File: src/rtl/eic_pkg.sv
// Shared types and defaults for the external interrupt controller.
package eic_pkg;

  localparam int NUM_SRC_DEF = 8;
  localparam int ID_W_DEF    = 3;
  localparam int REQ_GAP_DEF = 4;
  localparam int MIN_REQ_GAP = 3;

  typedef enum logic [1:0] {
    IDLE = 2'd0,
    REQ  = 2'd1,
    GAP  = 2'd2
  } eicState_t;

endpackage

File: src/rtl/eic_priority_picker.sv
// Combinational picker: first set bit of reqVec searching upward from startIdx, wrapping.
module eic_priority_picker
  import eic_pkg::*;
#(
  parameter int NUM_SRC = NUM_SRC_DEF,
  parameter int ID_W    = ID_W_DEF
) (
  input  logic [NUM_SRC-1:0] reqVec,
  input  logic [ID_W-1:0]    startIdx,
  output logic               pickVld,
  output logic [ID_W-1:0]    pickIdx
);

  int pos;

  always_comb begin
    pickVld = 1'b0;
    pickIdx = '0;
    pos     = 0;
    for (int i = 0; i < NUM_SRC; i++) begin
      pos = int'(startIdx) + i;
      if (pos >= NUM_SRC) pos = pos - NUM_SRC;
      if (!pickVld && reqVec[pos]) begin
        pickVld = 1'b1;
        pickIdx = ID_W'(pos);
      end
    end
  end

endmodule

File: src/rtl/external_interrupt_controller.sv
// Serializes edge-captured sources into one toggle-acked request at a time to the core.
// Defining EIC_ROUND_ROBIN_EN selects round-robin priority instead of fixed lowest-index-first.
module external_interrupt_controller
  import eic_pkg::*;
#(
  parameter int NUM_SRC = NUM_SRC_DEF,
  parameter int ID_W    = ID_W_DEF,
  parameter int REQ_GAP = REQ_GAP_DEF
) (
  input  logic               Sys_Clock,
  input  logic               Sys_Reset,
  input  logic [NUM_SRC-1:0] Src_Irq,
  input  logic               EIC_IntAck,
  output logic               EIC_IntReq,
  output logic [ID_W-1:0]    EIC_IntId,
  output logic [NUM_SRC-1:0] Pending,
  output logic               Busy
);

  localparam int GAP_W = (REQ_GAP > 2) ? $clog2(REQ_GAP) : 1;

  if (REQ_GAP < MIN_REQ_GAP) begin : gReqGapCheck
    $error("REQ_GAP must be at least %0d", MIN_REQ_GAP);
  end
  if (ID_W != $clog2(NUM_SRC)) begin : gIdWidthCheck
    $error("ID_W must equal clog2(NUM_SRC)");
  end
  if (NUM_SRC < 2 || NUM_SRC > 32) begin : gNumSrcCheck
    $error("NUM_SRC must be within 2..32");
  end

  eicState_t          state;
  logic [GAP_W-1:0]   gapCnt;
  logic [NUM_SRC-1:0] srcLast;
  logic [NUM_SRC-1:0] srcRise;
  logic [NUM_SRC-1:0] clrVec;
  logic               ackMeta;
  logic               ackSync;
  logic               ackLast;
  logic               ackEvent;
  logic               pickVld;
  logic [ID_W-1:0]    pickIdx;
  logic [ID_W-1:0]    startIdx;

  assign srcRise  = Src_Irq & ~srcLast;
  assign ackEvent = ackSync ^ ackLast;
  assign Busy     = (state == REQ);

  always_comb begin
    clrVec = '0;
    if (state == REQ && ackEvent) clrVec[EIC_IntId] = 1'b1;
  end

`ifdef EIC_ROUND_ROBIN_EN
  logic [ID_W-1:0] rrPtr;

  always_ff @(posedge Sys_Clock) begin
    if (Sys_Reset) begin
      rrPtr <= ID_W'(NUM_SRC - 1);
    end else if (state == IDLE && pickVld) begin
      rrPtr <= pickIdx;
    end
  end

  assign startIdx = (rrPtr == ID_W'(NUM_SRC - 1)) ? '0 : rrPtr + ID_W'(1);
`else
  assign startIdx = '0;
`endif

  eic_priority_picker #(
    .NUM_SRC (NUM_SRC),
    .ID_W    (ID_W)
  ) uPicker (
    .reqVec   (Pending),
    .startIdx (startIdx),
    .pickVld  (pickVld),
    .pickIdx  (pickIdx)
  );

  // Reset lands in GAP so a stale ack level settling through the synchronizer is discarded.
  always_ff @(posedge Sys_Clock) begin
    if (Sys_Reset) begin
      state      <= GAP;
      gapCnt     <= GAP_W'(REQ_GAP - 1);
      EIC_IntReq <= 1'b0;
      EIC_IntId  <= '0;
      Pending    <= '0;
      srcLast    <= '0;
      ackMeta    <= 1'b0;
      ackSync    <= 1'b0;
      ackLast    <= 1'b0;
    end else begin
      srcLast <= Src_Irq;
      ackMeta <= EIC_IntAck;
      ackSync <= ackMeta;
      ackLast <= ackSync;
      // A new edge in the same cycle as the clear keeps the source pending.
      Pending <= (Pending & ~clrVec) | srcRise;
      case (state)
        IDLE: begin
          if (pickVld) begin
            state      <= REQ;
            EIC_IntReq <= 1'b1;
            EIC_IntId  <= pickIdx;
          end
        end
        REQ: begin
          if (ackEvent) begin
            state      <= GAP;
            EIC_IntReq <= 1'b0;
            gapCnt     <= GAP_W'(REQ_GAP - 1);
          end
        end
        GAP: begin
          if (gapCnt == '0) state <= IDLE;
          else gapCnt <= gapCnt - GAP_W'(1);
        end
        default: state <= GAP;
      endcase
    end
  end

endmodule

File: config.mk
export PLATFORM = asap7
export DESIGN_NAME = external_interrupt_controller
export DESIGN_NICKNAME = d
export VERILOG_FILES = /design/src/rtl/eic_pkg.sv /design/src/rtl/eic_priority_picker.sv /design/src/rtl/external_interrupt_controller.sv
export SDC_FILE = /design/constraint.sdc
export NUM_CORES = 1
export LEC_CHECK = 0
export BUFFER_PORTS_ARGS = -buffer_cell BUFx2_ASAP7_75t_R
export CORE_AREA = 1.5 1.5 8.4 8.6
export CORNER = WC
export DETAILED_ROUTE_END_ITERATION = 16
export DIE_AREA = 0 0 9.9 10.1
export PLACE_DENSITY = 0.85
export SYNTH_ARGS = -nofsm -noshare
export SYNTH_HDL_FRONTEND = slang
export SYNTH_HIERARCHICAL = 1
export SYNTH_MINIMUM_KEEP_SIZE = 0
export SYNTH_SLANG_ARGS = --single-unit
File: constraint.sdc
# times in ps, capacitances in fF
create_clock -name Sys_Clock -period 807 [get_ports Sys_Clock]
set_input_delay 80.7 -clock Sys_Clock [delete_from_list [all_inputs] [get_ports Sys_Clock]]
set_output_delay 80.7 -clock Sys_Clock [all_outputs]
set_load 3 [all_outputs]
==> results of run 1 <==
==> kinds of logic after synthesis <==
kind of cell	after synthesis
other cells	1
xor+xnor	8
simple gates	79
compound gates	75
flops	27
buf+inv	46
==> power by group <==
| group | total, µW | internal (µW) | switching, µW | leakage [µW] |
|---|---|---|---|---|
| Combinational | 41.0 | 19.7 | 21.0 | 0.255 |
| Clock | 22.4 | 12.8 | 9.67 | 0.0127 |
| Sequential | 39.9 | 36.3 | 3.53 | 0.0794 |
==> final timing paths <==
| kind | from | to | slack [ps] | cells past startpoint |
|---|---|---|---|---|
| worst max-delay path | Pending[0]$_SDFF_PP0_ | EIC_IntId[0]$_SDFFE_PP0P_ | 259 | 10 |
| worst min-delay path | EIC_IntAck | ackMeta$_SDFF_PP0_ | 19 | 2 |
| worst max register to register | Pending[0]$_SDFF_PP0_ | EIC_IntId[0]$_SDFFE_PP0P_ | 259 | 10 |
| worst min register to register | ackMeta$_SDFF_PP0_ | ackSync$_SDFF_PP0_ | 71 | 1 |
==> placed cells by master (no fill, tap or decap), drive strengths merged, types with 7 or more instances in the layout <==
cell type	n
AO21	11
INV	30
DFFHQN	27
AND3	8
OA21	14
NOR2	15
TIELO	7
AND2	15
OA211	19
OAI21	10
BUF	27
OR3	11
NAND2	14
==> worst reg2reg max path: stages, from the launching register on <==
cell	delay (ps)
DFFHQNx1_ASAP7_75t_R	99
INVx1_ASAP7_75t_R	30
INVx1_ASAP7_75t_R	21
OA211x2_ASAP7_75t_R	40
AO21x1_ASAP7_75t_R	40
OA21x2_ASAP7_75t_R	58
AND4x2_ASAP7_75t_R	70
AND4x1_ASAP7_75t_R	48
INVx1_ASAP7_75t_R	21
NAND3x2_ASAP7_75t_R	47
OA211x2_ASAP7_75t_R	54
==> metal layers <==
layer,track usage [%],routed length [µm],vias to the layer above
M5,1.06,10,0
M7,0,0,-
M3,14.0,261,120
M4,2.78,52,14
M6,0,0,0
M1,-,-,847
M2,12.5,180,1155
==> final cells by class <==
class	instances	area share, %
well taps	50	4.68
tie cells	7	0.983
inverters	30	4.40
multi-input cells	162	57.2
flip-flops and latches	27	25.3
clock buffers	4	2.11
repair buffers	23	5.38
==> sequential cells by signal (all words and copies together) (netlist names) <==
name and cells:
ackSync 1, srcLast 8, Pending 8, state 2, EIC_IntReq 1, ackLast 1, EIC_IntId 3, gapCnt 2
ackMeta 1
==> per-stage QoR <==
step	setup slack, ps	hold WS [ps]	instances	cell area, µm²	util, %
after global placement	283	72.2	299	30.5	65.9
final	259	18.6	303	31.1	67.3
after floorplan	254	70.7	242	29.2	-
after CTS	265	18.3	303	31.1	67.3
after global routing	247	13.1	303	31.1	67.3
after detailed placement	275	73.2	299	30.5	65.9
==> report_table.html, run 1 <==
<table>
<tr><th>Metric</th><th>Value</th></tr>
<tr><th colspan="2">Outcome</th></tr>
<tr><td>Run status</td><td>completed</td></tr>
<tr><th colspan="2">Clock network</th></tr>
<tr><td>Total clock buffers created by CTS</td><td>3</td></tr>
<tr><td>CTS tree</td><td>done</td></tr>
<tr><td># resized after CTS</td><td>0</td></tr>
<tr><td>Hold_buf cts</td><td>0</td></tr>
<tr><td>CTS HTree Levels</td><td>1</td></tr>
<tr><td>Clock slew seen by the registers of the worst setup and hold paths</td><td>75 ps</td></tr>
<tr><td>Buffer count from post-CTS setup fixing</td><td>0</td></tr>
<tr><td>CTS root buf</td><td>BUFx2_ASAP7_75t_R</td></tr>
<tr><td>Num Clock Sinks</td><td>27</td></tr>
<tr><td>Maximum buffer depth of the clock tree</td><td>2</td></tr>
<tr><td>Clock insertion delay at the later pin of the skew report</td><td>around 78 ps</td></tr>
<tr><th colspan="2">Synth</th></tr>
<tr><td>Seq cells post-synth</td><td>27</td></tr>
<tr><td>Xor and xnor area share after synthesis</td><td>4.48%</td></tr>
<tr><td>Dominant cells by area after synthesis</td><td>DFFHQNx1_ASAP7_75t_R (27%), OA211x2_ASAP7_75t_R (7.7%), OA21x2_ASAP7_75t_R (4.9%)</td></tr>
<tr><td>Netlist cell types</td><td>38</td></tr>
<tr><td>Fraction of the mapped netlist area in adder cells</td><td>0%</td></tr>
<tr><td>Yosys warnings</td><td>33</td></tr>
<tr><td>Top_reg_cell synth</td><td>DFFHQNx1_ASAP7_75t_R</td></tr>
<tr><td>Leading cell types by count after synthesis</td><td>INVx1_ASAP7_75t_R (28), DFFHQNx1_ASAP7_75t_R (27), OA211x2_ASAP7_75t_R (19)</td></tr>
<tr><td>Post-synth ARST share</td><td>0%</td></tr>
<tr><td>Cell count after synthesis</td><td>between 200 and 250</td></tr>
<tr><td>Synth top area share</td><td>27.2%</td></tr>
<tr><td>Leading area contributor after synthesis</td><td>DFFHQNx1_ASAP7_75t_R</td></tr>
<tr><td>Mean instance size in the synthesized netlist</td><td>0.123 µm²</td></tr>
<tr><td>Fraction of the mapped netlist area in simple logic gates</td><td>25.5%</td></tr>
<tr><td>Dominant combinational cell family by area after synthesis</td><td>compound AO/OA/AOI/OAI gates</td></tr>
<tr><td>Most frequent cell after synthesis</td><td>INVx1_ASAP7_75t_R</td></tr>
<tr><td>Fraction of the mapped netlist area in compound gates</td><td>31.5%</td></tr>
<tr><td>Part of the Yosys area used for sequential elements</td><td>roughly 27%</td></tr>
<tr><td>Combined area of all synthesized cells</td><td>between 20 and 30 µm²</td></tr>
<tr><th colspan="2">Final layout</th></tr>
<tr><td>Fin nets</td><td>265</td></tr>
<tr><td>Diodes inserted</td><td>0</td></tr>
<tr><td>Growth of design area from synthesis to finish</td><td>7.61%</td></tr>
<tr><td>Filler cell count</td><td>249</td></tr>
<tr><td>Area occupied by multi-input gates</td><td>roughly 18 µm²</td></tr>
<tr><td>Fraction of final layout cells with drive strength greater than 1</td><td>39.1%</td></tr>
<tr><td>Sequential cell area</td><td>7.87 µm²</td></tr>
<tr><th colspan="2">Die</th></tr>
<tr><td>Number of core rows</td><td>25</td></tr>
<tr><td>Y dimension of the die</td><td>~10 µm</td></tr>
<tr><td>Core area</td><td>46.3 µm²</td></tr>
<tr><td>Initial Utilization</td><td>62.5%</td></tr>
<tr><td>Die footprint</td><td>100 µm²</td></tr>
<tr><td>Boundary Pins</td><td>24</td></tr>
<tr><td>Overall die width</td><td>9.90 µm</td></tr>
<tr><th colspan="2">Timing</th></tr>
<tr><td>Final min period</td><td>548 ps</td></tr>
<tr><td>Slew Limit Fails</td><td>0</td></tr>
<tr><td>Final hold violation count</td><td>0</td></tr>
<tr><td>Slew Limit Headroom</td><td>56.2%</td></tr>
<tr><td>Post-Route Skew</td><td>8.68 ps</td></tr>
<tr><td>Max Clk Rate</td><td>1.82 GHz</td></tr>
<tr><td>Final count of negative-setup-slack endpoints</td><td>0</td></tr>
<tr><td>Transition time at the pin with the least slew margin</td><td>around 140 ps</td></tr>
<tr><td>Setup TNS</td><td>0 ps</td></tr>
<tr><td>Unrepaired setup endpoints after global routing</td><td>false</td></tr>
<tr><td>Ratio of final minimum period to clock period</td><td>a little under 70%</td></tr>
<tr><th colspan="2">Route</th></tr>
<tr><td>Post-Route WL</td><td>505 µm</td></tr>
<tr><td>First-pass iteration count of the detailed router</td><td>4</td></tr>
<tr><td>Initial DRC count</td><td>between 50 and 60</td></tr>
<tr><td>Residual DRC count</td><td>0</td></tr>
<tr><td>Count of antenna-violating nets left after detailed routing</td><td>0</td></tr>
<tr><td>Average wire per cell in the routed design</td><td>1.67 µm</td></tr>
<tr><td>Total via count in the routed design</td><td>about 2100</td></tr>
<tr><td>Via-per-instance ratio</td><td>7.05</td></tr>
<tr><th colspan="2">Worst hold path</th></tr>
<tr><td>Worst min-delay path class</td><td>in2reg</td></tr>
<tr><th colspan="2">Placement</th></tr>
<tr><td>RePlAce Congestion</td><td>~0.52</td></tr>
<tr><td># port buffers</td><td>23</td></tr>
<tr><td>HPWL reported at the end of detailed placement</td><td>417 µm</td></tr>
<tr><th colspan="2">Critical path</th></tr>
<tr><td>Crit-path leading delay family</td><td>compound AO/OA/AOI/OAI gates</td></tr>
<tr><td>Startpoint-to-endpoint class of the critical path</td><td>reg2reg</td></tr>
<tr><td>Startpoint kind of the worst setup timing path</td><td>flip-flop</td></tr>
<tr><td>Crit end category</td><td>flip-flop</td></tr>
<tr><td>Worst path bufs/invs</td><td>3</td></tr>
<tr><td>Crit path max fanout</td><td>8</td></tr>
<tr><td>Crit path required time</td><td>866 ps</td></tr>
<tr><td>Crit path DAT</td><td>approximately 600 ps</td></tr>
<tr><td>Library cell contributing the largest single delay on the critical path</td><td>DFFHQNx1_ASAP7_75t_R</td></tr>
<tr><td>Crit path largest cell delay</td><td>99 ps</td></tr>
<tr><td>CP most frequent cell</td><td>INVx1_ASAP7_75t_R</td></tr>
<tr><td>Cell-by-cell trace of the critical path</td><td>INVx1, INVx1, OA211x2, AO21x1, OA21x2, AND4x2, AND4x1, INVx1, NAND3x2, OA211x2</td></tr>
<tr><th colspan="2">Global route</th></tr>
<tr><td>Wire length of the first global-routing pass</td><td>approximately 840 µm</td></tr>
<tr><td>Total global-route track usage</td><td>6.32%</td></tr>
<tr><td>Largest net degree at the start of global routing</td><td>23</td></tr>
<tr><td>Aggregate global routing overflow</td><td>0</td></tr>
<tr><td>Vias in the first global route</td><td>1948</td></tr>
<tr><th colspan="2">Run</th></tr>
<tr><td>Total of max-cap violations</td><td>0</td></tr>
<tr><th colspan="2">Pwr</th></tr>
<tr><td>Worst supply voltage drop on vdd</td><td>roughly 0.90 mV</td></tr>
<tr><td>Ratio of total power to cell area</td><td>3320 mW/mm²</td></tr>
<tr><td>Leakage</td><td>0.348 µW</td></tr>
<tr><td>Total power after layout</td><td>103 µW</td></tr>
</table>
Power figures use the tool's default switching activity.
==> inputs of run 2 (changes only) <==
--- a/config.mk
+++ b/config.mk
@@ -5,12 +5,13 @@
 export SDC_FILE = /design/constraint.sdc
 export NUM_CORES = 1
 export LEC_CHECK = 0
+export ABC_AREA = 1
 export BUFFER_PORTS_ARGS = -buffer_cell BUFx2_ASAP7_75t_R
-export CORE_AREA = 1.5 1.5 8.4 8.6
+export CORE_AREA = 1.5 1.5 9.4 9.6
 export CORNER = WC
 export DETAILED_ROUTE_END_ITERATION = 16
-export DIE_AREA = 0 0 9.9 10.1
-export PLACE_DENSITY = 0.85
+export DIE_AREA = 0 0 10.9 11.1
+export PLACE_DENSITY = 0.77
 export SYNTH_ARGS = -nofsm -noshare
 export SYNTH_HDL_FRONTEND = slang
 export SYNTH_HIERARCHICAL = 1
==> constraint.sdc (replaced) <==
# times in ps, capacitances in fF
create_clock -name Sys_Clock -period 460 [get_ports Sys_Clock]
set_input_delay 46 -clock Sys_Clock [delete_from_list [all_inputs] [get_ports Sys_Clock]]
set_output_delay 46 -clock Sys_Clock [all_outputs]
set_load 3 [all_outputs]
==> report_table.html, run 2 <==
<table>
<tr><th>Metric</th><th>Value</th></tr>
<tr><th colspan="2">Route</th></tr>
<tr><td>Residual DRC count</td><td>0</td></tr>
<tr><td>First-pass iteration count of the detailed router</td><td>2</td></tr>
<tr><td>Initial DRC count</td><td>20</td></tr>
<tr><td>Via-per-instance ratio</td><td>5.73</td></tr>
<tr><td>Average wire per cell in the routed design</td><td>1.37 µm</td></tr>
<tr><td>Total via count in the routed design</td><td>between 2000 and 2500</td></tr>
<tr><td>Post-Route WL</td><td>540 µm</td></tr>
<tr><td>Count of antenna-violating nets left after detailed routing</td><td>0</td></tr>
<tr><th colspan="2">Global route</th></tr>
<tr><td>Total global-route track usage</td><td>approximately 5.7%</td></tr>
<tr><td>Aggregate global routing overflow</td><td>0</td></tr>
<tr><td>Vias in the first global route</td><td>between 2000 and 2500</td></tr>
<tr><td>Wire length of the first global-routing pass</td><td>954 µm</td></tr>
<tr><td>Largest net degree at the start of global routing</td><td>18</td></tr>
<tr><th colspan="2">Final layout</th></tr>
<tr><td>Final Instance Count excl. Fillers</td><td>just under 400</td></tr>
<tr><td>Growth of design area from synthesis to finish</td><td>20.8%</td></tr>
<tr><td>Diodes inserted</td><td>0</td></tr>
<tr><td>Most used cells in the layout excluding fill and tap cells</td><td>BUFx2_ASAP7_75t_R (70), NAND2x1_ASAP7_75t_R (41), NOR2x1_ASAP7_75t_R (33), AOI21x1_ASAP7_75t_R (29)</td></tr>
<tr><td>Final instance area</td><td>39.1 µm²</td></tr>
<tr><td>Registers with the most flip-flops</td><td>Pending (8), srcLast (8), EIC_IntId (3)</td></tr>
<tr><td>Commonest non-fill, non-tap cell in the layout</td><td>BUFx2_ASAP7_75t_R</td></tr>
<tr><td>Fin nets</td><td>347</td></tr>
<tr><td>Fraction of final layout cells with drive strength greater than 1</td><td>roughly 39%</td></tr>
<tr><th colspan="2">Placement</th></tr>
<tr><td># port buffers</td><td>23</td></tr>
<tr><td>HPWL reported at the end of detailed placement</td><td>roughly 460 µm</td></tr>
<tr><td>Pre-CTS WS</td><td>-28.9 ps</td></tr>
<tr><td>RePlAce Congestion</td><td>0.524</td></tr>
<tr><td>Placement Cell Area</td><td>37.6 µm²</td></tr>
<tr><td>Placed insts</td><td>between 300 and 400</td></tr>
<tr><th colspan="2">Synth</th></tr>
<tr><td>Dominant cells by area after synthesis</td><td>DFFHQNx1_ASAP7_75t_R (24%), NAND2x1_ASAP7_75t_R (11%), AOI21x1_ASAP7_75t_R (10%)</td></tr>
<tr><td>Post-synth ARST share</td><td>0%</td></tr>
<tr><td>Cell count after synthesis</td><td>264</td></tr>
<tr><td>Part of the Yosys area used for sequential elements</td><td>24.3%</td></tr>
<tr><td>Leading area contributor after synthesis</td><td>DFFHQNx1_ASAP7_75t_R</td></tr>
<tr><td>Yosys warnings</td><td>33</td></tr>
<tr><td>Leading cell types by count after synthesis</td><td>NAND2x1_ASAP7_75t_R (42), NOR2x1_ASAP7_75t_R (34), AOI21x1_ASAP7_75t_R (29)</td></tr>
<tr><td>Mean instance size in the synthesized netlist</td><td>0.123 µm²</td></tr>
<tr><td>Most frequent cell after synthesis</td><td>NAND2x1_ASAP7_75t_R</td></tr>
<tr><td>Netlist cell types</td><td>27</td></tr>
<tr><td>Seq cells post-synth</td><td>27</td></tr>
<tr><td>Combined area of all synthesized cells</td><td>32.4 µm²</td></tr>
<tr><td>Synth top area share</td><td>24.3%</td></tr>
<tr><td>Top_reg_cell synth</td><td>DFFHQNx1_ASAP7_75t_R</td></tr>
<tr><th colspan="2">Timing</th></tr>
<tr><td>Post-Route Skew</td><td>between 9 and 10 ps</td></tr>
<tr><td>Final count of negative-setup-slack endpoints</td><td>6</td></tr>
<tr><td>Hold slack final</td><td>2.52 ps</td></tr>
<tr><td>Max Clk Rate</td><td>2.02 GHz</td></tr>
<tr><td>Smallest setup slack after layout</td><td>-35.4 ps</td></tr>
<tr><td>Unrepaired setup endpoints after global routing</td><td>true</td></tr>
<tr><td>Ratio of final minimum period to clock period</td><td>108%</td></tr>
<tr><td>Slew Limit Fails</td><td>0</td></tr>
<tr><td>Transition time at the pin with the least slew margin</td><td>roughly 120 ps</td></tr>
<tr><td>Final hold violation count</td><td>0</td></tr>
<tr><td>Final min period</td><td>495 ps</td></tr>
<tr><td>Slew Limit Headroom</td><td>62.4%</td></tr>
<tr><th colspan="2">Outcome</th></tr>
<tr><td>Run status</td><td>complete, but fails checks</td></tr>
<tr><td>Failing checks</td><td>setup timing</td></tr>
<tr><th colspan="2">Clock network</th></tr>
<tr><td>Clock slew seen by the registers of the worst setup and hold paths</td><td>about 75 ps</td></tr>
<tr><td>CTS tree</td><td>done</td></tr>
<tr><td>Maximum buffer depth of the clock tree</td><td>2</td></tr>
<tr><td>CTS root buf</td><td>BUFx2_ASAP7_75t_R</td></tr>
<tr><td>Num Clock Sinks</td><td>27</td></tr>
<tr><td># resized after CTS</td><td>0</td></tr>
<tr><td>CTS HTree Levels</td><td>1</td></tr>
<tr><td>Total clock buffers created by CTS</td><td>3</td></tr>
<tr><td>Clock insertion delay at the later pin of the skew report</td><td>77 ps</td></tr>
<tr><th colspan="2">Die</th></tr>
<tr><td>Number of core rows</td><td>29</td></tr>
<tr><td>Die footprint</td><td>121 µm²</td></tr>
<tr><td>Core area</td><td>61.7 µm²</td></tr>
<tr><td>Overall die width</td><td>10.9 µm</td></tr>
<tr><td>Y dimension of the die</td><td>11.1 µm</td></tr>
<tr><td>Boundary Pins</td><td>24</td></tr>
<tr><td>Initial Utilization</td><td>52.5%</td></tr>
<tr><th colspan="2">Critical path</th></tr>
<tr><td>Crit path largest cell delay</td><td>94 ps</td></tr>
<tr><td>Worst path bufs/invs</td><td>2</td></tr>
<tr><td>Startpoint kind of the worst setup timing path</td><td>flip-flop</td></tr>
<tr><td>Crit path DAT</td><td>552 ps</td></tr>
<tr><td>Startpoint-to-endpoint class of the critical path</td><td>reg2reg</td></tr>
<tr><td>Crit end category</td><td>flip-flop</td></tr>
<tr><td>Crit path required time</td><td>517 ps</td></tr>
<tr><td>Library cell contributing the largest single delay on the critical path</td><td>DFFHQNx1_ASAP7_75t_R</td></tr>
<tr><td>Crit-path leading delay family</td><td>simple AND/OR/NAND/NOR gates</td></tr>
<tr><td>Cell-by-cell trace of the critical path</td><td>INVx2, NOR2x1, NOR2x1, NAND2x1, AOI21x1, NOR2x2, NAND3x2, NOR2x2, AND4x2, NAND2x2, NAND2x1, AND3x1, INVx3, AOI21x1</td></tr>
<tr><td>Crit path max fanout</td><td>8</td></tr>
<tr><th colspan="2">Pwr</th></tr>
<tr><td>Internal power</td><td>~120 µW</td></tr>
<tr><td>Leakage</td><td>roughly 0.43 µW</td></tr>
<tr><td>Reported net switching power</td><td>between 70 and 80 µW</td></tr>
<tr><td>Relative contribution of the clock network to total power</td><td>19.2%</td></tr>
<tr><td>Sequential share of power</td><td>33.8%</td></tr>
<tr><td>Switching part of the total</td><td>38.9%</td></tr>
<tr><td>Proportion of power drawn by combinational gates</td><td>between 40% and 50%</td></tr>
<tr><td>Worst supply voltage drop on vdd</td><td>1.56 mV</td></tr>
<tr><td>Ratio of total power to cell area</td><td>5240 mW/mm²</td></tr>
<tr><th colspan="2">Run</th></tr>
<tr><td>Total of max-cap violations</td><td>0</td></tr>
<tr><th colspan="2">Worst hold path</th></tr>
<tr><td>Worst min-delay path class</td><td>in2reg</td></tr>
</table>
## run 2: stage by stage
| step | util, % | setup TNS (ps) | power (µW) |
|---|---|---|---|
| finish | 63.3 | -196 | 205 |
| global route | 63.3 | -313 | 212 |
| CTS | 63.3 | -188 | 204 |
| detailed placement | 61.0 | -149 | 165 |
| global placement | 61.0 | -105 | 164 |
| floorplan | - | -393 | 147 |
## run 2: layout make-up
| type | instances | area [µm²] |
|---|---|---|
| repair buffers | 70 | 5.26 |
| tie cells | 5 | 0.219 |
| flip-flops and latches | 27 | 7.87 |
| multi-input cells | 198 | 21.7 |
| fillers | 327 | 22.6 |
| well taps | 58 | 1.69 |
| inverters | 31 | 1.68 |
| clock buffers | 4 | 0.656 |
## run 2: per-layer routing
| layer | GRT usage, % | vias to the layer above | wire length, µm |
|---|---|---|---|
| M7 | 0 | - | 0 |
| M6 | 0 | 0 | 0 |
| M5 | 0.584 | 0 | 6 |
| M4 | 1.67 | 11 | 34 |
| M3 | 13.0 | 69 | 290 |
| M2 | 12.1 | 1193 | 208 |
| M1 | - | 978 | - |
## run 2: timing repair
action	4_1_cts	5_1_grt
hold buffers	9	0
setup buffers	2	0
pin swaps	4	0
hold endpoints to repair	13	0
setup endpoints to repair	6	6
gates cloned	0	0
## run 2: logic make-up (layout without fill, tap and decap cells)
family                    count (synthesis)  after routing  synth area share (%)
and+or+nand+nor                         129            129                  41.2
xor gates and xnor gates                  7              7                  3.47
other                                     1              5                 0.135
buffers and inverters                    38            105                  8.82
AOI/OAI and AO/OA                        62             62                  22.0
DFF                                      27             27                  24.3
## run 2: path summary, 6_finish.rpt
kind                                            start                        end  slack, ps  cells after the start
worst max register to register  Pending[1]$_SDFF_PP0_  EIC_IntId[0]$_SDFFE_PP0P_        -35                     14
worst min-delay path                        Sys_Reset      Pending[7]$_SDFF_PP0_          3                      2
worst min register to register     ackMeta$_SDFF_PP0_         ackSync$_SDFF_PP0_         72                      1
worst max-delay path            Pending[1]$_SDFF_PP0_  EIC_IntId[0]$_SDFFE_PP0P_        -35                     14
## run 2: power by group through the flow
stage	sequential, µW	combinational, µW	clock [µW]
global route	69.8	101	41.0
detailed placement	71.4	93.9	0
global placement	71.2	93.0	0
CTS	69.3	95.5	39.3
floorplan	70.6	76.9	0
finish	69.2	96.3	39.3
## run 2: worst reg2reg max path: stages (launching register included)
cell and delay (ps):
DFFHQNx1_ASAP7_75t_R 94, INVx2_ASAP7_75t_R 17, NOR2x1_ASAP7_75t_R 21, NOR2x1_ASAP7_75t_R 22, NAND2x1_ASAP7_75t_R 26, AOI21x1_ASAP7_75t_R 24
NOR2x2_ASAP7_75t_R 26, NAND3x2_ASAP7_75t_R 21, NOR2x2_ASAP7_75t_R 18, AND4x2_ASAP7_75t_R 63, NAND2x2_ASAP7_75t_R 20, NAND2x1_ASAP7_75t_R 25
AND3x1_ASAP7_75t_R 49, INVx3_ASAP7_75t_R 28, AOI21x1_ASAP7_75t_R 23
==> inputs of run 3 (changes only) <==
--- a/config.mk
+++ b/config.mk
@@ -11,6 +11,7 @@
 export CORNER = WC
 export DETAILED_ROUTE_END_ITERATION = 16
 export DIE_AREA = 0 0 10.9 11.1
+export GPL_TIMING_DRIVEN = 0
 export PLACE_DENSITY = 0.77
 export SYNTH_ARGS = -nofsm -noshare
 export SYNTH_HDL_FRONTEND = slang
==> report_table.html, run 3 (synthesized netlist as in run 2, its figures left out) <==
<table>
<tr><th>Metric</th><th>Value</th></tr>
<tr><th colspan="2">Placement</th></tr>
<tr><td>Placed insts</td><td>~350</td></tr>
<tr><td>HPWL reported at the end of detailed placement</td><td>around 440 µm</td></tr>
<tr><td>Pre-CTS WS</td><td>-93.4 ps</td></tr>
<tr><td># port buffers</td><td>23</td></tr>
<tr><td>RePlAce Congestion</td><td>0.549</td></tr>
<tr><td>Placement Cell Area</td><td>36.1 µm²</td></tr>
<tr><th colspan="2">Global route</th></tr>
<tr><td>Largest net degree at the start of global routing</td><td>17</td></tr>
<tr><td>Wire length of the first global-routing pass</td><td>~960 µm</td></tr>
<tr><td>Vias in the first global route</td><td>2226</td></tr>
<tr><td>Total global-route track usage</td><td>5.85%</td></tr>
<tr><td>Aggregate global routing overflow</td><td>0</td></tr>
<tr><th colspan="2">Pwr</th></tr>
<tr><td>Sequential share of power</td><td>33.7%</td></tr>
<tr><td>Switching part of the total</td><td>between 30% and 40%</td></tr>
<tr><td>Reported net switching power</td><td>80.4 µW</td></tr>
<tr><td>Leakage</td><td>0.474 µW</td></tr>
<tr><td>Ratio of total power to cell area</td><td>5150 mW/mm²</td></tr>
<tr><td>Worst supply voltage drop on vdd</td><td>1.47 mV</td></tr>
<tr><td>Relative contribution of the clock network to total power</td><td>19.0%</td></tr>
<tr><td>Proportion of power drawn by combinational gates</td><td>47.3%</td></tr>
<tr><td>Total power after layout</td><td>205 µW</td></tr>
<tr><td>Internal power</td><td>124 µW</td></tr>
<tr><th colspan="2">Timing</th></tr>
<tr><td>Smallest setup slack after layout</td><td>-43.2 ps</td></tr>
<tr><td>Slew Limit Fails</td><td>0</td></tr>
<tr><td>Post-Route Skew</td><td>about 11 ps</td></tr>
<tr><td>Final min period</td><td>503 ps</td></tr>
<tr><td>Final hold violation count</td><td>0</td></tr>
<tr><td>Max Clk Rate</td><td>~2.0 GHz</td></tr>
<tr><td>Unrepaired setup endpoints after global routing</td><td>true</td></tr>
<tr><td>Ratio of final minimum period to clock period</td><td>109%</td></tr>
<tr><td>Final count of negative-setup-slack endpoints</td><td>6</td></tr>
<tr><td>Transition time at the pin with the least slew margin</td><td>95.4 ps</td></tr>
<tr><td>Slew Limit Headroom</td><td>between 70% and 80%</td></tr>
<tr><th colspan="2">Route</th></tr>
<tr><td>Count of antenna-violating nets left after detailed routing</td><td>0</td></tr>
<tr><td>Routed length on M2</td><td>214 µm</td></tr>
<tr><td>First-pass iteration count of the detailed router</td><td>2</td></tr>
<tr><td>Post-Route WL</td><td>553 µm</td></tr>
<tr><td>Wire length on M3</td><td>slightly below 300 µm</td></tr>
<tr><td>Average wire per cell in the routed design</td><td>1.43 µm</td></tr>
<tr><td>Initial DRC count</td><td>27</td></tr>
<tr><td>Total via count in the routed design</td><td>2231</td></tr>
<tr><td>Via-per-instance ratio</td><td>5.76</td></tr>
<tr><td>WL M4</td><td>32 µm</td></tr>
<tr><td>Residual DRC count</td><td>0</td></tr>
<tr><th colspan="2">Outcome</th></tr>
<tr><td>Run status</td><td>complete, but fails checks</td></tr>
<tr><td>Failing checks</td><td>setup timing</td></tr>
<tr><th colspan="2">Final layout</th></tr>
<tr><td>Fin nets</td><td>341</td></tr>
<tr><td>Final Instance Count excl. Fillers</td><td>roughly 390</td></tr>
<tr><td>Final instance area</td><td>39.8 µm²</td></tr>
<tr><td>Growth of design area from synthesis to finish</td><td>22.9%</td></tr>
<tr><td>Registers with the most flip-flops</td><td>Pending (8), srcLast (8), EIC_IntId (3)</td></tr>
<tr><td>Diodes inserted</td><td>0</td></tr>
<tr><td>Most used cells in the layout excluding fill and tap cells</td><td>BUFx2_ASAP7_75t_R (62), NAND2x1_ASAP7_75t_R (37), NOR2x1_ASAP7_75t_R (31), AOI21x1_ASAP7_75t_R (29)</td></tr>
<tr><td>Commonest non-fill, non-tap cell in the layout</td><td>BUFx2_ASAP7_75t_R</td></tr>
<tr><td>Fraction of final layout cells with drive strength greater than 1</td><td>40.4%</td></tr>
<tr><th colspan="2">Critical path</th></tr>
<tr><td>Crit path max fanout</td><td>8</td></tr>
<tr><td>Crit path DAT</td><td>approximately 560 ps</td></tr>
<tr><td>Startpoint kind of the worst setup timing path</td><td>flip-flop</td></tr>
<tr><td>Crit end category</td><td>flip-flop</td></tr>
<tr><td>Startpoint-to-endpoint class of the critical path</td><td>reg2reg</td></tr>
<tr><td>Crit path largest cell delay</td><td>93 ps</td></tr>
<tr><td>Cell-by-cell trace of the critical path</td><td>INVx2, NAND2x2, AOI21x1, NOR2x1, NOR2x1, NOR2x2, NAND3x2, NOR2x2, AND4x2, NAND2x2, NAND2x2, AND3x1, INVx3, AOI21x1</td></tr>
<tr><td>Library cell contributing the largest single delay on the critical path</td><td>DFFHQNx1_ASAP7_75t_R</td></tr>
<tr><td>CP most frequent cell</td><td>NAND2x2_ASAP7_75t_R</td></tr>
<tr><td>Worst reg-to-reg path cell count</td><td>14</td></tr>
<tr><td>Crit path required time</td><td>517 ps</td></tr>
<tr><th colspan="2">Worst hold path</th></tr>
<tr><td>Instance count along the most critical hold path</td><td>3</td></tr>
<tr><td>Worst min-delay path class</td><td>in2reg</td></tr>
<tr><th colspan="2">Clock network</th></tr>
<tr><td>Clock slew seen by the registers of the worst setup and hold paths</td><td>~75 ps</td></tr>
<tr><td>CTS root buf</td><td>BUFx2_ASAP7_75t_R</td></tr>
<tr><td>Num Clock Sinks</td><td>27</td></tr>
<tr><td>CTS HTree Levels</td><td>1</td></tr>
<tr><td>CTS tree</td><td>done</td></tr>
<tr><td>Total clock buffers created by CTS</td><td>3</td></tr>
<tr><td>Maximum buffer depth of the clock tree</td><td>2</td></tr>
<tr><td>Clock insertion delay at the later pin of the skew report</td><td>78 ps</td></tr>
<tr><th colspan="2">Die</th></tr>
<tr><td>Overall die width</td><td>about 11 µm</td></tr>
<tr><td>Number of core rows</td><td>29</td></tr>
<tr><td>Die footprint</td><td>121 µm²</td></tr>
<tr><td>Initial Utilization</td><td>52.5%</td></tr>
<tr><td>Core area</td><td>61.7 µm²</td></tr>
<tr><td>Boundary Pins</td><td>24</td></tr>
<tr><td>Y dimension of the die</td><td>about 11 µm</td></tr>
<tr><th colspan="2">Run</th></tr>
<tr><td>Total of max-cap violations</td><td>0</td></tr>
</table>
==> run 3: changes by cell type in the layout (fill, tap and decap cells not counted), moves of 3 or more <==
cell / change
BUFx2_ASAP7_75t_R: -8
NAND2x2_ASAP7_75t_R: +4
NAND2x1_ASAP7_75t_R: -4
BUFx12f_ASAP7_75t_R: +4
INVx1_ASAP7_75t_R: -3
INVx2_ASAP7_75t_R: +3
==> run 3: through the flow <==
step	TNS [ps]	utilization [%]	hold slack, ps
6_report	-237	64.5	10.2
5_1_grt	-356	64.5	9.70
4_1_cts	-251	63.8	9.71
3_5_place_dp	-539	58.5	73.9
3_3_place_gp	-497	58.5	72.5
2_1_floorplan	-393	-	57.0
==> run 3: critical path, delay by kind of cell, from the launching register on <==
family,cells,cell delay (ps)
buffers and inverters,2,50
DFF,1,93
and+or+nand+nor,10,299
AOI/OAI and AO/OA,2,38
==> run 3: path summary, 6_finish.rpt <==
| check | startpoint | to | slack [ps] |
|---|---|---|---|
| max | Pending[2]$_SDFF_PP0_ | EIC_IntId[1]$_SDFFE_PP0P_ | -43 |
| min | EIC_IntAck | ackMeta$_SDFF_PP0_ | 10 |
| max reg2reg | Pending[2]$_SDFF_PP0_ | EIC_IntId[1]$_SDFFE_PP0P_ | -43 |
| min reg2reg | ackMeta$_SDFF_PP0_ | ackSync$_SDFF_PP0_ | 71 |
==> run 3: power by group through the flow <==
| stage | registers [µW] | logic (µW) | clock network [µW] |
|---|---|---|---|
| 2_1_floorplan | 70.6 | 76.9 | 0 |
| 5_1_grt | 69.7 | 102 | 40.1 |
| 3_3_place_gp | 71.2 | 86.3 | 0 |
| 6_report | 69.1 | 96.9 | 39.0 |
| 4_1_cts | 69.2 | 94.4 | 39.1 |
| 3_5_place_dp | 71.2 | 86.8 | 0 |
==> run 3: metal layers <==
metal	track usage [%]	vias up	part of all wire (%)
M1	-	965	-
M2	11.7	1200	39
M3	13.5	53	54
M4	1.57	13	5.8
M5	1.13	0	1.6
M6	0	0	0
M7	0	-	0
==> run 3: final cells by class <==
cell class | instances | area (µm²)
multi-input combinational | 198 | 22.2
fill | 337 | 21.9
sequential | 27 | 7.87
timing repair buffer | 57 | 4.16
inverter | 31 | 1.72
tap | 58 | 1.69
buffer | 7 | 1.28
clock buffer | 4 | 0.656
tie | 5 | 0.219
==> run 3: what timing repair did <==
item                                    in CTS  in global routing
pin swaps                                   16                 13
setup buffers                               22                  3
endpoints found under the hold margin       13                  0
hold buffers                                 9                  0
gates resized for setup                      8                  2
endpoints found under the setup margin       6                  6
